This design was run with a modified .lib file in place of the original IHP SG13G2 PDK's. Gate delays, capacitances and power were changed (see the excerpt below), so these are not the results of the original IHP SG13G2. The PDK's .lef, .gds and wire RC files are unchanged.

[src/rtl/sensor_trace_buffer.sv]
// Triggered trace capture of decoder samples with valid/ready readback.
// Define SENSOR_TRACE_ACCUM_EN to store sums of 2**ACC_LOG2 samples per word.
module sensor_trace_buffer #(
  parameter int unsigned SAMPLE_WIDTH = 7,
  parameter int unsigned ADDR_WIDTH   = 8,
  parameter int unsigned ACC_LOG2     = 2
) (
  input  logic                             clkin,
  input  logic                             rstin,
  input  logic [SAMPLE_WIDTH-1:0]          sample_in,
  input  logic                             arm,
  input  logic                             trigger,
  input  logic                             abort,
  input  logic                             rd_ready,
  output logic [SAMPLE_WIDTH+ACC_LOG2-1:0] rd_data,
  output logic                             rd_valid,
  output logic                             rd_last,
  output logic                             armed,
  output logic                             busy,
  output logic                             done
);

  localparam int unsigned WordWidth = SAMPLE_WIDTH + ACC_LOG2;
  localparam int unsigned Depth     = 2 ** ADDR_WIDTH;
  localparam logic [ADDR_WIDTH-1:0] LastAddr = '1;

  typedef enum logic [1:0] {StIdle, StArmed, StCapture, StRead} state_e;

  state_e state_q, state_d;

  logic [ADDR_WIDTH-1:0] waddr_q, raddr_q;
  logic                  wr_en;
  logic [WordWidth-1:0]  wr_data;
  logic                  cap_last;
  logic                  xfer;
  logic                  load;
  logic                  ph_q;

  logic [WordWidth-1:0] mem [Depth];

`ifdef SENSOR_TRACE_ACCUM_EN
  localparam int unsigned AccCount = 2 ** ACC_LOG2;
  localparam logic [ACC_LOG2:0] SubMax = (ACC_LOG2 + 1)'(AccCount - 1);

  logic [ACC_LOG2:0]    sub_q;
  logic [WordWidth-1:0] acc_q, acc_sum;

  assign acc_sum = acc_q + WordWidth'(sample_in);
  assign wr_en   = (state_q == StCapture) && (sub_q == SubMax);
  assign wr_data = acc_sum;

  always_ff @(posedge clkin or posedge rstin) begin
    if (rstin) begin
      sub_q <= '0;
      acc_q <= '0;
    end else if (state_q == StArmed) begin
      sub_q <= '0;
      acc_q <= '0;
    end else if (state_q == StCapture) begin
      if (sub_q == SubMax) begin
        sub_q <= '0;
        acc_q <= '0;
      end else begin
        sub_q <= sub_q + (ACC_LOG2 + 1)'(1);
        acc_q <= acc_sum;
      end
    end
  end
`else
  assign wr_en   = (state_q == StCapture);
  assign wr_data = WordWidth'(sample_in);
`endif

  assign cap_last = wr_en && (waddr_q == LastAddr);
  assign xfer     = rd_valid && rd_ready;
  // First READ cycle only primes ph_q, giving the one-cycle read latency.
  assign load     = (state_q == StRead) && !rd_valid && ph_q;

  assign armed = (state_q == StArmed);
  assign busy  = (state_q != StIdle);

  always_comb begin
    state_d = state_q;
    unique case (state_q)
      StIdle:    if (arm)              state_d = StArmed;
      StArmed:   if (trigger)          state_d = StCapture;
      StCapture: if (cap_last)         state_d = StRead;
      StRead:    if (xfer && rd_last)  state_d = StIdle;
    endcase
    if (abort) state_d = StIdle;
  end

  always_ff @(posedge clkin or posedge rstin) begin
    if (rstin) state_q <= StIdle;
    else       state_q <= state_d;
  end

  always_ff @(posedge clkin) begin
    if (wr_en) mem[waddr_q] <= wr_data;
  end

  always_ff @(posedge clkin or posedge rstin) begin
    if (rstin) begin
      waddr_q  <= '0;
      raddr_q  <= '0;
      ph_q     <= 1'b0;
      rd_data  <= '0;
      rd_valid <= 1'b0;
      rd_last  <= 1'b0;
      done     <= 1'b0;
    end else begin
      if (state_q == StArmed)  waddr_q <= '0;
      else if (wr_en)          waddr_q <= waddr_q + ADDR_WIDTH'(1);

      if (state_q == StCapture) raddr_q <= '0;
      else if (xfer)            raddr_q <= raddr_q + ADDR_WIDTH'(1);

      ph_q <= (state_q == StRead);

      if (load) rd_data <= mem[raddr_q];

      if (abort) begin
        rd_valid <= 1'b0;
        rd_last  <= 1'b0;
      end else if (load) begin
        rd_valid <= 1'b1;
        rd_last  <= (raddr_q == LastAddr);
      end else if (xfer) begin
        rd_valid <= 1'b0;
        rd_last  <= 1'b0;
      end

      done <= xfer && rd_last && !abort;
    end
  end

endmodule

[config.mk]
export PLATFORM = ihp-sg13g2
export DESIGN_NAME = sensor_trace_buffer
export DESIGN_NICKNAME = d
export VERILOG_FILES = /design/src/rtl/sensor_trace_buffer.sv
export SDC_FILE = /design/constraint.sdc
export NUM_CORES = 2
export LEC_CHECK = 0
export BUFFER_PORTS_ARGS = -buffer_cell sg13g2_buf_2
export CORE_MARGIN = 20
export CORE_UTILIZATION = 37
export DETAILED_ROUTE_END_ITERATION = 12
export LIB_FILES = /design/modified/sg13g2_stdcell_typ_1p20V_25C.lib
export PLACE_DENSITY = 0.57
export SETUP_SLACK_MARGIN = 0.02
export SYNTH_ARGS = -nofsm -noshare
export SYNTH_HDL_FRONTEND = slang
export SYNTH_SLANG_ARGS = --single-unit
[constraint.sdc]
create_clock -name clkin -period 3.8 [get_ports clkin]
set_input_delay 0.76 -clock clkin [delete_from_list [all_inputs] [get_ports clkin]]
set_output_delay 0.76 -clock clkin [all_outputs]
set_load 0.02 [all_outputs]
[ihp-sg13g2_excerpts/config.mk]
# Excerpt of ihp-sg13g2/config.mk
# The design's config.mk overrides what is set with ?=.
export DONT_USE_CELLS += \
sg13g2_lgcp_1 \
sg13g2_sighold \
sg13g2_slgcp_1 \
sg13g2_dfrbp_2
export MIN_ROUTING_LAYER    ?= Metal2
export MAX_ROUTING_LAYER    ?= Metal5
[ihp-sg13g2_excerpts/tech.lef]
# Excerpt of ihp-sg13g2/lef/sg13g2_tech.lef
LAYER Metal1
  TYPE ROUTING ;
  DIRECTION HORIZONTAL ;
  PITCH 0.42 ;
  WIDTH 0.16 ;
END Metal1
LAYER Metal2
  TYPE ROUTING ;
  DIRECTION VERTICAL ;
  PITCH 0.48 ;
  WIDTH 0.20 ;
END Metal2
LAYER Metal3
  TYPE ROUTING ;
  DIRECTION HORIZONTAL ;
  PITCH 0.42 ;
  WIDTH 0.20 ;
END Metal3
LAYER Metal4
  TYPE ROUTING ;
  DIRECTION VERTICAL ;
  PITCH 0.48 ;
  WIDTH 0.20 ;
END Metal4
LAYER Metal5
  TYPE ROUTING ;
  DIRECTION HORIZONTAL ;
  PITCH 0.42 ;
  WIDTH 0.20 ;
END Metal5
# Excerpt of ihp-sg13g2/lef/sg13g2_stdcell.lef
SITE CoreSite
  CLASS CORE ;
  SIZE 0.48 BY 3.78 ;
END CoreSite
[ihp-sg13g2_excerpts/setRC.tcl]
# Excerpt of ihp-sg13g2/setRC.tcl
# kohm/um and pF/um, for estimates until the routed wires are extracted.
set_layer_rc -layer Metal2 -resistance 2.53519E-03 -capacitance 1.69121E-04
set_layer_rc -layer Metal3 -resistance 1.54329E-03 -capacitance 1.82832E-04
set_layer_rc -layer Metal4 -resistance 6.31424E-04 -capacitance 1.66454E-04
set_layer_rc -layer Metal5 -resistance 6.84051E-04 -capacitance 8.57431E-05
set_wire_rc -signal -resistance 2.07259E-03 -capacitance 1.73072E-04
set_wire_rc -clock -resistance 2.48603E-03 -capacitance 1.44812E-04
[ihp-sg13g2_excerpts/modified/cells.lib]
/* modified .lib (not the original values) */
/* An excerpt, not the whole library; the values are the modified ones that the flow read. It holds,
   for a selection of cell families, the type with the most instances after synthesis. Some cells of
   the worst setup path after layout are included. Some of that path's arcs have their delay table,
   with only the index points near the path's slews and loads. Where several tables fit an arc's
   edges, the slowest sets its delay; tables that set no delay on this path are left out. Further
   tables are examples, with their first few index points only. Everything else is left out. */
/* /design/modified/sg13g2_stdcell_typ_1p20V_25C.lib (modified) */
library (sg13g2_stdcell_typ_1p20V_25C) {
  delay_model : table_lookup;
  capacitive_load_unit (1,pf);
  leakage_power_unit : "1pW";
  time_unit : "1ns";
  voltage_unit : "1V";
  nom_voltage : 1.2;
  power_lut_template (POWER_7x7ds1) {
    variable_1 : input_transition_time;
    variable_2 : total_output_net_capacitance;
  }
  lu_table_template (TIMING_DELAY_7x7ds1) {
    variable_1 : input_net_transition;
    variable_2 : total_output_net_capacitance;
  }
  power_lut_template (passive_POWER_7x1ds1) {
    variable_1 : input_transition_time;
  }
  cell (sg13g2_a21oi_1) {
    area : 9.072;
    pin (Y) {
      direction : "output";
      function : "!((A1*A2)+B1)";
      max_capacitance : 0.3;
      timing () {
        related_pin : "A1";
        timing_sense : negative_unate;
        timing_type : combinational;
        cell_fall (TIMING_DELAY_7x7ds1) {
          index_1 ("0.0186, 0.0966, 0.174");
          index_2 ("0.001, 0.0234");
          values ( \
            "0.0596257, 0.202758", \
            "0.103635, 0.266193", \
            "0.131168, 0.321986" \
          );
        }
      }
    }
    pin (A1) {
      direction : "input";
      capacitance : 0.00277281;
    }
    pin (A2) {
      direction : "input";
      capacitance : 0.00280553;
    }
    pin (B1) {
      direction : "input";
      capacitance : 0.00264803;
    }
  }
  cell (sg13g2_a22oi_1) {
    area : 10.8486;
    cell_leakage_power : 76.3758;
    pin (Y) {
      direction : "output";
      function : "!((A1*A2)+(B1*B2))";
      max_capacitance : 0.3;
    }
    pin (A1) {
      direction : "input";
      capacitance : 0.00285532;
    }
    pin (A2) {
      direction : "input";
      capacitance : 0.00284803;
    }
    pin (B1) {
      direction : "input";
      capacitance : 0.00279484;
    }
    pin (B2) {
      direction : "input";
      capacitance : 0.00277416;
    }
  }
  cell (sg13g2_and2_1) {
    area : 9.072;
    cell_leakage_power : 93.5748;
    pin (X) {
      direction : "output";
      function : "(A*B)";
      max_capacitance : 0.3;
      timing () {
        related_pin : "A";
        timing_sense : positive_unate;
        timing_type : combinational;
        cell_rise (TIMING_DELAY_7x7ds1) {
          index_1 ("0.0186, 0.0966, 0.174");
          index_2 ("0.001, 0.0234, 0.039");
          values ( \
            "0.113369, 0.23099, 0.305722", \
            "0.168413, 0.287699, 0.362301", \
            "0.204535, 0.325233, 0.400222" \
          );
        }
      }
    }
    pin (A) {
      direction : "input";
      capacitance : 0.00269511;
    }
    pin (B) {
      direction : "input";
      capacitance : 0.00268829;
    }
  }
  cell (sg13g2_buf_1) {
    area : 7.2576;
    cell_leakage_power : 63.9839;
    pin (X) {
      direction : "output";
      function : "A";
      max_capacitance : 0.3;
      timing () {
        related_pin : "A";
        timing_sense : positive_unate;
        timing_type : combinational;
        cell_fall (TIMING_DELAY_7x7ds1) {
          index_1 ("0.3294, 0.6408");
          index_2 ("0.001, 0.0234");
          values ( \
            "0.176524, 0.258803", \
            "0.224331, 0.315572" \
          );
        }
      }
    }
    pin (A) {
      direction : "input";
      capacitance : 0.00264817;
    }
  }
  cell (sg13g2_dfrbpq_1) {
    area : 48.9888;
    cell_leakage_power : 331.835;
    pin (Q) {
      direction : "output";
      function : "IQ";
      max_capacitance : 0.3;
      timing () {
        related_pin : "CLK";
        timing_sense : non_unate;
        timing_type : rising_edge;
        cell_rise (TIMING_DELAY_7x7ds1) {
          index_1 ("0.0186, 0.0966");
          index_2 ("0.0234, 0.039");
          values ( \
            "0.254789, 0.304603", \
            "0.298657, 0.348604" \
          );
        }
      }
    }
    pin (CLK) {
      direction : "input";
      capacitance : 0.0026312;
      internal_power () {
        rise_power (passive_POWER_7x1ds1) {
          index_1 ("0.0186, 0.0966, 0.174");
          values ( \
            "0.00905838, 0.00874161, 0.00876326" \
          );
        }
      }
    }
    pin (D) {
      direction : "input";
      capacitance : 0.00134864;
    }
    pin (RESET_B) {
      direction : "input";
      capacitance : 0.00483233;
    }
    ff (IQ,IQN) {
      clear : "RESET_B'";
      clocked_on : "CLK";
      next_state : "D";
    }
  }
  cell (sg13g2_inv_1) {
    area : 5.4432;
    cell_leakage_power : 34.0217;
    pin (Y) {
      direction : "output";
      function : "!(A)";
      max_capacitance : 0.3;
      timing () {
        related_pin : "A";
        timing_sense : negative_unate;
        timing_type : combinational;
        cell_rise (TIMING_DELAY_7x7ds1) {
          index_1 ("0.0186, 0.0966, 0.174");
          index_2 ("0.001, 0.0234, 0.039");
          values ( \
            "0.0361939, 0.149419, 0.225521", \
            "0.0701068, 0.224187, 0.303322", \
            "0.0870484, 0.283413, 0.371777" \
          );
        }
      }
    }
    pin (A) {
      direction : "input";
      capacitance : 0.00358431;
    }
  }
  cell (sg13g2_mux2_1) {
    area : 18.144;
    cell_leakage_power : 192.144;
    pin (X) {
      direction : "output";
      function : "(!S*A0)+(S*A1)";
      max_capacitance : 0.3;
      timing () {
        related_pin : "A0";
        timing_sense : positive_unate;
        timing_type : combinational;
        cell_rise (TIMING_DELAY_7x7ds1) {
          index_1 ("0.0186, 0.0966, 0.174");
          index_2 ("0.001, 0.0234");
          values ( \
            "0.0972031, 0.184091", \
            "0.140898, 0.228195", \
            "0.170631, 0.259027" \
          );
        }
      }
      internal_power () {
        related_pin : "S";
        rise_power (POWER_7x7ds1) {
          index_1 ("0.0186, 0.0966");
          index_2 ("0.001, 0.0234, 0.039");
          values ( \
            "0.00889523, 0.00926822, 0.00929517", \
            "0.00880572, 0.0091598, 0.00921703" \
          );
        }
      }
    }
    pin (A0) {
      direction : "input";
      capacitance : 0.00372594;
    }
    pin (A1) {
      direction : "input";
      capacitance : 0.00386538;
    }
    pin (S) {
      direction : "input";
      capacitance : 0.00676742;
    }
  }
  cell (sg13g2_nand2_1) {
    area : 7.2576;
    cell_leakage_power : 55.247;
    pin (Y) {
      direction : "output";
      function : "!(A*B)";
      max_capacitance : 0.3;
      internal_power () {
        related_pin : "B";
        rise_power (POWER_7x7ds1) {
          index_1 ("0.0186, 0.0966");
          index_2 ("0.001, 0.0234");
          values ( \
            "0.00201406, 0.00216639", \
            "0.00185655, 0.00202584" \
          );
        }
      }
    }
    pin (A) {
      direction : "input";
      capacitance : 0.00334768;
    }
    pin (B) {
      direction : "input";
      capacitance : 0.00345462;
    }
  }
  cell (sg13g2_nand3_1) {
    area : 9.072;
    pin (Y) {
      direction : "output";
      function : "!(A*B*C)";
      max_capacitance : 0.3;
      timing () {
        related_pin : "C";
        timing_sense : negative_unate;
        timing_type : combinational;
        cell_rise (TIMING_DELAY_7x7ds1) {
          index_1 ("0.0966, 0.174");
          index_2 ("0.001, 0.0234");
          values ( \
            "0.0636062, 0.14378", \
            "0.0816581, 0.180454" \
          );
        }
      }
    }
    pin (A) {
      direction : "input";
      capacitance : 0.00334053;
    }
    pin (B) {
      direction : "input";
      capacitance : 0.00349101;
    }
    pin (C) {
      direction : "input";
      capacitance : 0.00345584;
    }
  }
  cell (sg13g2_nor2_1) {
    area : 7.2576;
    cell_leakage_power : 42.291;
    pin (Y) {
      direction : "output";
      function : "!(A+B)";
      max_capacitance : 0.3;
    }
    pin (A) {
      direction : "input";
      capacitance : 0.00352719;
    }
    pin (B) {
      direction : "input";
      capacitance : 0.00338611;
    }
  }
  cell (sg13g2_nor3_1) {
    area : 9.072;
    pin (Y) {
      direction : "output";
      function : "!(A+B+C)";
      max_capacitance : 0.3;
      timing () {
        related_pin : "B";
        timing_sense : negative_unate;
        timing_type : combinational;
        cell_rise (TIMING_DELAY_7x7ds1) {
          index_1 ("0.0186, 0.0966");
          index_2 ("0.001, 0.0234, 0.039");
          values ( \
            "0.0784617, 0.297181, 0.447622", \
            "0.106131, 0.328783, 0.479629" \
          );
        }
      }
    }
    pin (A) {
      direction : "input";
      capacitance : 0.00349274;
    }
    pin (B) {
      direction : "input";
      capacitance : 0.00350582;
    }
    pin (C) {
      direction : "input";
      capacitance : 0.00336256;
    }
  }
  cell (sg13g2_nor4_1) {
    area : 10.8864;
    pin (Y) {
      direction : "output";
      function : "!(A+B+C+D)";
      max_capacitance : 0.3;
      timing () {
        related_pin : "B";
        timing_sense : negative_unate;
        timing_type : combinational;
        cell_rise (TIMING_DELAY_7x7ds1) {
          index_1 ("0.0186, 0.0966, 0.174");
          index_2 ("0.001, 0.0234");
          values ( \
            "0.12207, 0.415598", \
            "0.149639, 0.444518", \
            "0.168074, 0.467622" \
          );
        }
      }
    }
    pin (A) {
      direction : "input";
      capacitance : 0.00346463;
    }
    pin (B) {
      direction : "input";
      capacitance : 0.00348348;
    }
    pin (C) {
      direction : "input";
      capacitance : 0.0034479;
    }
    pin (D) {
      direction : "input";
      capacitance : 0.0032858;
    }
  }
  cell (sg13g2_o21ai_1) {
    area : 9.072;
    cell_leakage_power : 69.652;
    pin (Y) {
      direction : "output";
      function : "!((A1+A2)*B1)";
      max_capacitance : 0.3;
      timing () {
        related_pin : "B1";
        timing_sense : negative_unate;
        timing_type : combinational;
        when : "(!A1 * A2)";
        cell_fall (TIMING_DELAY_7x7ds1) {
          index_1 ("0.174, 0.3294");
          index_2 ("0.039, 0.0648");
          values ( \
            "0.477599, 0.670044", \
            "0.591449, 0.802116" \
          );
        }
      }
    }
    pin (A1) {
      direction : "input";
      capacitance : 0.00411329;
    }
    pin (A2) {
      direction : "input";
      capacitance : 0.00407553;
    }
    pin (B1) {
      direction : "input";
      capacitance : 0.00391575;
    }
  }
  cell (sg13g2_or2_1) {
    area : 9.072;
    cell_leakage_power : 105.703;
    pin (X) {
      direction : "output";
      function : "(A+B)";
      max_capacitance : 0.3;
      timing () {
        related_pin : "A";
        timing_sense : positive_unate;
        timing_type : combinational;
        cell_rise (TIMING_DELAY_7x7ds1) {
          index_1 ("0.0186, 0.0966, 0.174");
          index_2 ("0.001, 0.0234");
          values ( \
            "0.0901867, 0.195746", \
            "0.149649, 0.256045", \
            "0.187995, 0.295782" \
          );
        }
      }
    }
    pin (A) {
      direction : "input";
      capacitance : 0.00338219;
    }
    pin (B) {
      direction : "input";
      capacitance : 0.00314705;
    }
  }
  cell (sg13g2_tiehi) {
    area : 7.2576;
    cell_leakage_power : 31.9364;
    pin (L_HI) {
      direction : "output";
      function : "1";
    }
  }
  cell (sg13g2_xnor2_1) {
    area : 14.5152;
    cell_leakage_power : 204.505;
    pin (Y) {
      direction : "output";
      function : "!(A^B)";
      max_capacitance : 0.3;
      timing () {
        related_pin : "A";
        timing_sense : non_unate;
        timing_type : combinational;
        cell_rise (TIMING_DELAY_7x7ds1) {
          index_1 ("0.0186, 0.0966, 0.174");
          index_2 ("0.001, 0.0234");
          values ( \
            "0.0935613, 0.320634", \
            "0.140933, 0.375963", \
            "0.170361, 0.423751" \
          );
        }
      }
    }
    pin (A) {
      direction : "input";
      capacitance : 0.00573423;
    }
    pin (B) {
      direction : "input";
      capacitance : 0.00519008;
    }
  }
}
# results with the modified .lib
# Cells and area after synthesis, for the excerpt's cell types
# synth_cells_by_type
cell_type	n	total_area_um2
mux2_1	1833	33258.0
dfrbpq_1	1821	89208.6
nand2_1	294	2133.7
buf_1	261	1894.2
o21ai_1	119	1079.6
a22oi_1	96	1041.5
a21oi_1	80	725.8
nor2_1	70	508.0
and2_1	53	480.8
nor3_1	34	308.4
nand3_1	32	290.3
inv_1	17	92.5
nor4_1	12	130.6
or2_1	12	108.9
xnor2_1	6	87.1
tiehi	1	7.3
other types (23)	1128	26463.0
all cells	5869	157818.3

# Worst setup path after layout, arc by arc
# Extracted parasitics: loads include the wires, and delays are computed at the effective capacitance, not at the whole load.
# layout_launch
path_kind	reg2reg
launch_clk_at_ns	0.6703
# layout_arcs
cell_type	arc	edge_in_out	input_wire_delay_ns	in_slew_ns	load_cap_pF	cell_delay_ns
dfrbpq_1	CLK to Q	rise to rise	0.0000	0.0351	0.0347	0.3000
buf_8	A to X	rise to rise	0.0003	0.1679	0.1315	0.2206
buf_4	A to X	rise to rise	0.0082	0.1087	0.0591	0.2194
buf_8	A to X	rise to rise	0.0006	0.1002	0.0416	0.1474
buf_1	A to X	rise to rise	0.0008	0.0481	0.0324	0.2035
buf_1	A to X	rise to rise	0.0003	0.1828	0.0845	0.4543
nand2b_1	A_N to Y	rise to rise	0.0010	0.4614	0.0042	0.1681
nand3_1	B to Y	rise to fall	0.0000	0.0456	0.0177	0.1703
nand3_1	C to Y	fall to rise	0.0005	0.1734	0.0067	0.1068
a21oi_1	A1 to Y	rise to fall	0.0001	0.0762	0.0055	0.1235
nor3_1	B to Y	fall to rise	0.0001	0.0895	0.0120	0.2124
o21ai_1	B1 to Y	rise to fall	0.0002	0.2500	0.0434	0.5668
buf_1	A to X	fall to fall	0.0021	0.4983	0.0076	0.2282
nor4_1	B to Y	fall to rise	0.0001	0.0619	0.0064	0.2087
a22oi_1	B2 to Y	rise to fall	0.0001	0.2173	0.0026	0.1360
# layout_capture
t_arrival_ns	4.1505
t_required_ns	4.3058
setup_slack_ns	0.1553

# results with the modified .lib
==> impl_metrics.py <==
metrics = {
    "logic_synthesis": {
        "synth_area_leader_cell": "dfrbpq_1",
        "synthSimpleGateAreaFrac_pct": 3.467,
        "ys_seq_elements": 1821,
        "synth_common_cells": "mux2_1, dfrbpq_1, mux4_1",
        "ys_warn_count": 1,
        "syn_avg_cell_area_um2": 26.89,
        "synth.most_common_cell": "mux2_1",
        "synthMuxAreaShare_pct": 31.65,
        "synth_cell_types": 39,
        "ys_seq_area_share_pct": 56.53,
        "syn-instance-count": 5869,
        "netlist_area_um2": 157800,
        "synth_xor_xnor_area_share_pct": 0.07358,
        "yosys-top-cells-area": "dfrbpq_1, mux2_1, mux4_1, buf_4, nand2_1",
        "synth_flop_cell": "dfrbpq_1",
        "synth_compound_area_share_pct": 2.307,
        "synth_top_area_share_pct": 56.53,
        "synth_comb_area_leader": "multiplexers",
    },
    "grt": {
        "grt_pass1_wl_mm": 498.8,
        "grt_use_total_pct": 9.237,
        "overflow": 0,
        "grt_max_degree": 17,
        "antenna_found_initial": 9,
        "grt_pass1_vias": 56030,
    },
    "cts": {
        "holdBufCountCts": 0,
        "cts.sink_count": 1821,
        "cts_tree": "built",
        "cts_buffer_depth": 4,
        "cts_max_level": 6,
        "cts_made_buffers": 309,
        "root_buffer": "buf_16",
        "clock_latency_ps": 680,
        "clk_pin_slew_ps": 40,
    },
    "cells_and_area": {
        "final_cells": 8118,
        "utilization_pct": 43.38,
        "fillerInstances": 23700,
        "drive_gt1_share_pct": 7.380,
        "design_area_um2": 184100,
        "fin_nets": 8102,
        "syn_to_final_growth_pct": 16.65,
    },
    "sta": {
        "clock.fmax_mhz": 274.4,
        "fin_crit_ps": 3645,
        "timing_hold_violations_final": 0,
        "drv_fanout": 1,
        "timing.slew.headroom_pct": 47.99,
        "worstMarginPinSlew_ps": 1304,
        "slew_viol_final": 0,
        "setup_viol": 0,
        "rsz0062_at_grt": "yes",
        "fin_skew_ps": 25.41,
        "timing.hold.ws_ps": 295.3,
        "finalCritPeriodShare_pct": 95.91,
    },
    "critical_path": {
        "cpMaxStageDelayCell": "o21ai_1",
        "cp_max_fo": 7,
        "cpMostUsedCell": "buf_1",
        "crit_chain": "buf_8 > buf_4 > buf_8 > buf_1 > buf_1 > nand2b_1 > nand3_1 > nand3_1 > a21oi_1 > nor3_1 > o21ai_1 > buf_1 > nor4_1 > a22oi_1",
        "cp.required_ps": 4310,
        "worst-path-buf-inv": 6,
        "slowest_delay_ps": 570,
        "criticalPathCategory": "reg -> reg",
        "cp_top_family": "buffers and inverters",
        "crit_path_end_kind": "flip-flop",
        "worstPathArrival_ps": 4150,
        "critPathLaunchType": "flip-flop",
    },
    "floorplan": {
        "die_h_um": 693.1,
        "die_area_um2": 480400,
        "core_um2": 424400,
        "start_util_pct": 37.18,
        "taps": 0,
        "pin_count": 27,
        "die_w_um": 693.1,
        "num_rows": 172,
    },
    "placement": {
        "portBuffers": 24,
        "gp_congestion": 0.4748,
        "dp_hpwl_mm": 265.7,
        "place_area_um2": 168700,
        "dpl.cell_count": 7777,
    },
    "min_path": {
        "hold_path.class": "in -> reg",
    },
    "drt": {
        "wl_per_cell_um": 43.48,
        "ant_nets": 0,
        "drt_wl_total_mm": 353.0,
        "drt_first_pass_iters": 5,
        "drt_iter0_drc": 2781,
        "drc": 0,
        "detailroute.via_count": 51120,
        "viasPerCell": 6.297,
    },
    "pwr": {
        "power.leakage_nw": 9296,
        "comb_power_share_pct": 7.2,
        "ir_worst_vdd_mv": 7.812,
        "netSwitchingFraction_pct": 21.33,
        "p_per_area_nw_per_um2": 217.8,
        "internal-power_mw": 31.54,
        "power_frac_seq_pct": 54.9,
        "pwr-share-clk_pct": 37.9,
        "p_switching_mw": 8.555,
    },
    "flow_run": {
        "drv_cap": 0,
    },
    "outcome": {
        "status": "finished, violations left",
        "violations": "fanout limit",
    },
}
==> cell usage in the layout, fill, tap and decap left out, types with 6 or more instances in the layout <==
cell and instances:
mux2_1 1833, dfrbpq_1 1821, tiehi 1792, buf_1 609, mux4_1 438, buf_16 338, nand2_1 294, buf_2 180
o21ai_1 119, nand2b_1 97, a22oi_1 96, a21oi_1 79, nor2_1 69, and2_1 53, a221oi_1 46, nor3_1 34
nand3_1 32, buf_8 29, buf_4 29, nor2b_1 18, inv_1 17, nand4_1 14, or2_1 12, nor4_1 11
a21o_1 10, nor2_2 8, xnor2_1 6
==> through the flow <==
step,setup TNS [ps],worst slack (ps),total power [mW]
final,0,155.3,40.10
after global routing,0,18.66,41.20
after CTS,0,34.50,40.20
after detailed placement,-17.92,-17.92,25.06
after global placement,-17.79,-17.79,25.02
after floorplan,0,1606,24.15
==> power by group through the flow <==
stage / sequential [mW] / combinational [mW] / clock, mW
4_1_cts: 22.0 / 2.88 / 15.3
2_1_floorplan: 22.0 / 2.11 / 0
5_1_grt: 22.1 / 3.12 / 16.0
3_3_place_gp: 22.2 / 2.84 / 0
6_report: 22.0 / 2.89 / 15.2
3_5_place_dp: 22.2 / 2.86 / 0
==> cells by family after synthesis <==
group / after synthesis
AO/OA/AOI/OAI: 351
XOR/XNOR: 8
buffers and inverters: 755
flip-flops: 1821
multiplexers: 2271
other: 2
AND/OR/NAND/NOR: 661
==> worst paths after layout <==
kind,start,end,slack [ps],depth (start not counted)
max in group asynchronous,rstin,raddr_q[0]$_DFFE_PP0P_,2010,4
min,abort,state_q[0]$_DFFE_PP0P_,300,2
max reg2reg,raddr_q[0]$_DFFE_PP0P_,rd_data[1]$_DFFE_PP0P_,160,14
min reg2reg,mem[253][5]$_DFFE_PP_,mem[253][5]$_DFFE_PP_,380,1
min in group asynchronous,rstin,raddr_q[2]$_DFFE_PP0P_,1010,2
max,raddr_q[0]$_DFFE_PP0P_,rd_data[1]$_DFFE_PP0P_,160,14
==> layer usage <==
metal | global-route usage [%] | wire (um) | vias up
Metal5 | 0.01666 | 426 | -
Metal4 | 0.4551 | 10600 | 29
Metal2 | 20.86 | 175200 | 24300
Metal3 | 16.04 | 166700 | 881
Metal1 | - | - | 25910
==> final cells by class <==
type,instances,area (um^2),share of cell area [%]
multi-input cells,3291,59200,32.16
clock buffers,337,15290,8.303
tie cells,1794,13020,7.072
clock inverters,1,7.258,0.003942
flip-flops and latches,1821,89210,48.46
repair buffers,848,7203,3.913
inverters,24,157.9,0.08574
diodes,2,10.89,0.005913
==> sequential cells by signal (all words and copies together) (netlist names) <==
signal	count
done	1
mem	1792
ph_q	1
raddr_q	8
rd_data	7
rd_last	1
rd_valid	1
state_q	2
waddr_q	8
==> what timing repair did <==
action	4_1_cts	5_1_grt
setup buffers	0	1
gates resized for setup	3	9
setup endpoints to repair	1	2
pin swaps	1	6
endpoints found under the hold margin	0	0
(Power assumes the default switching activity.)
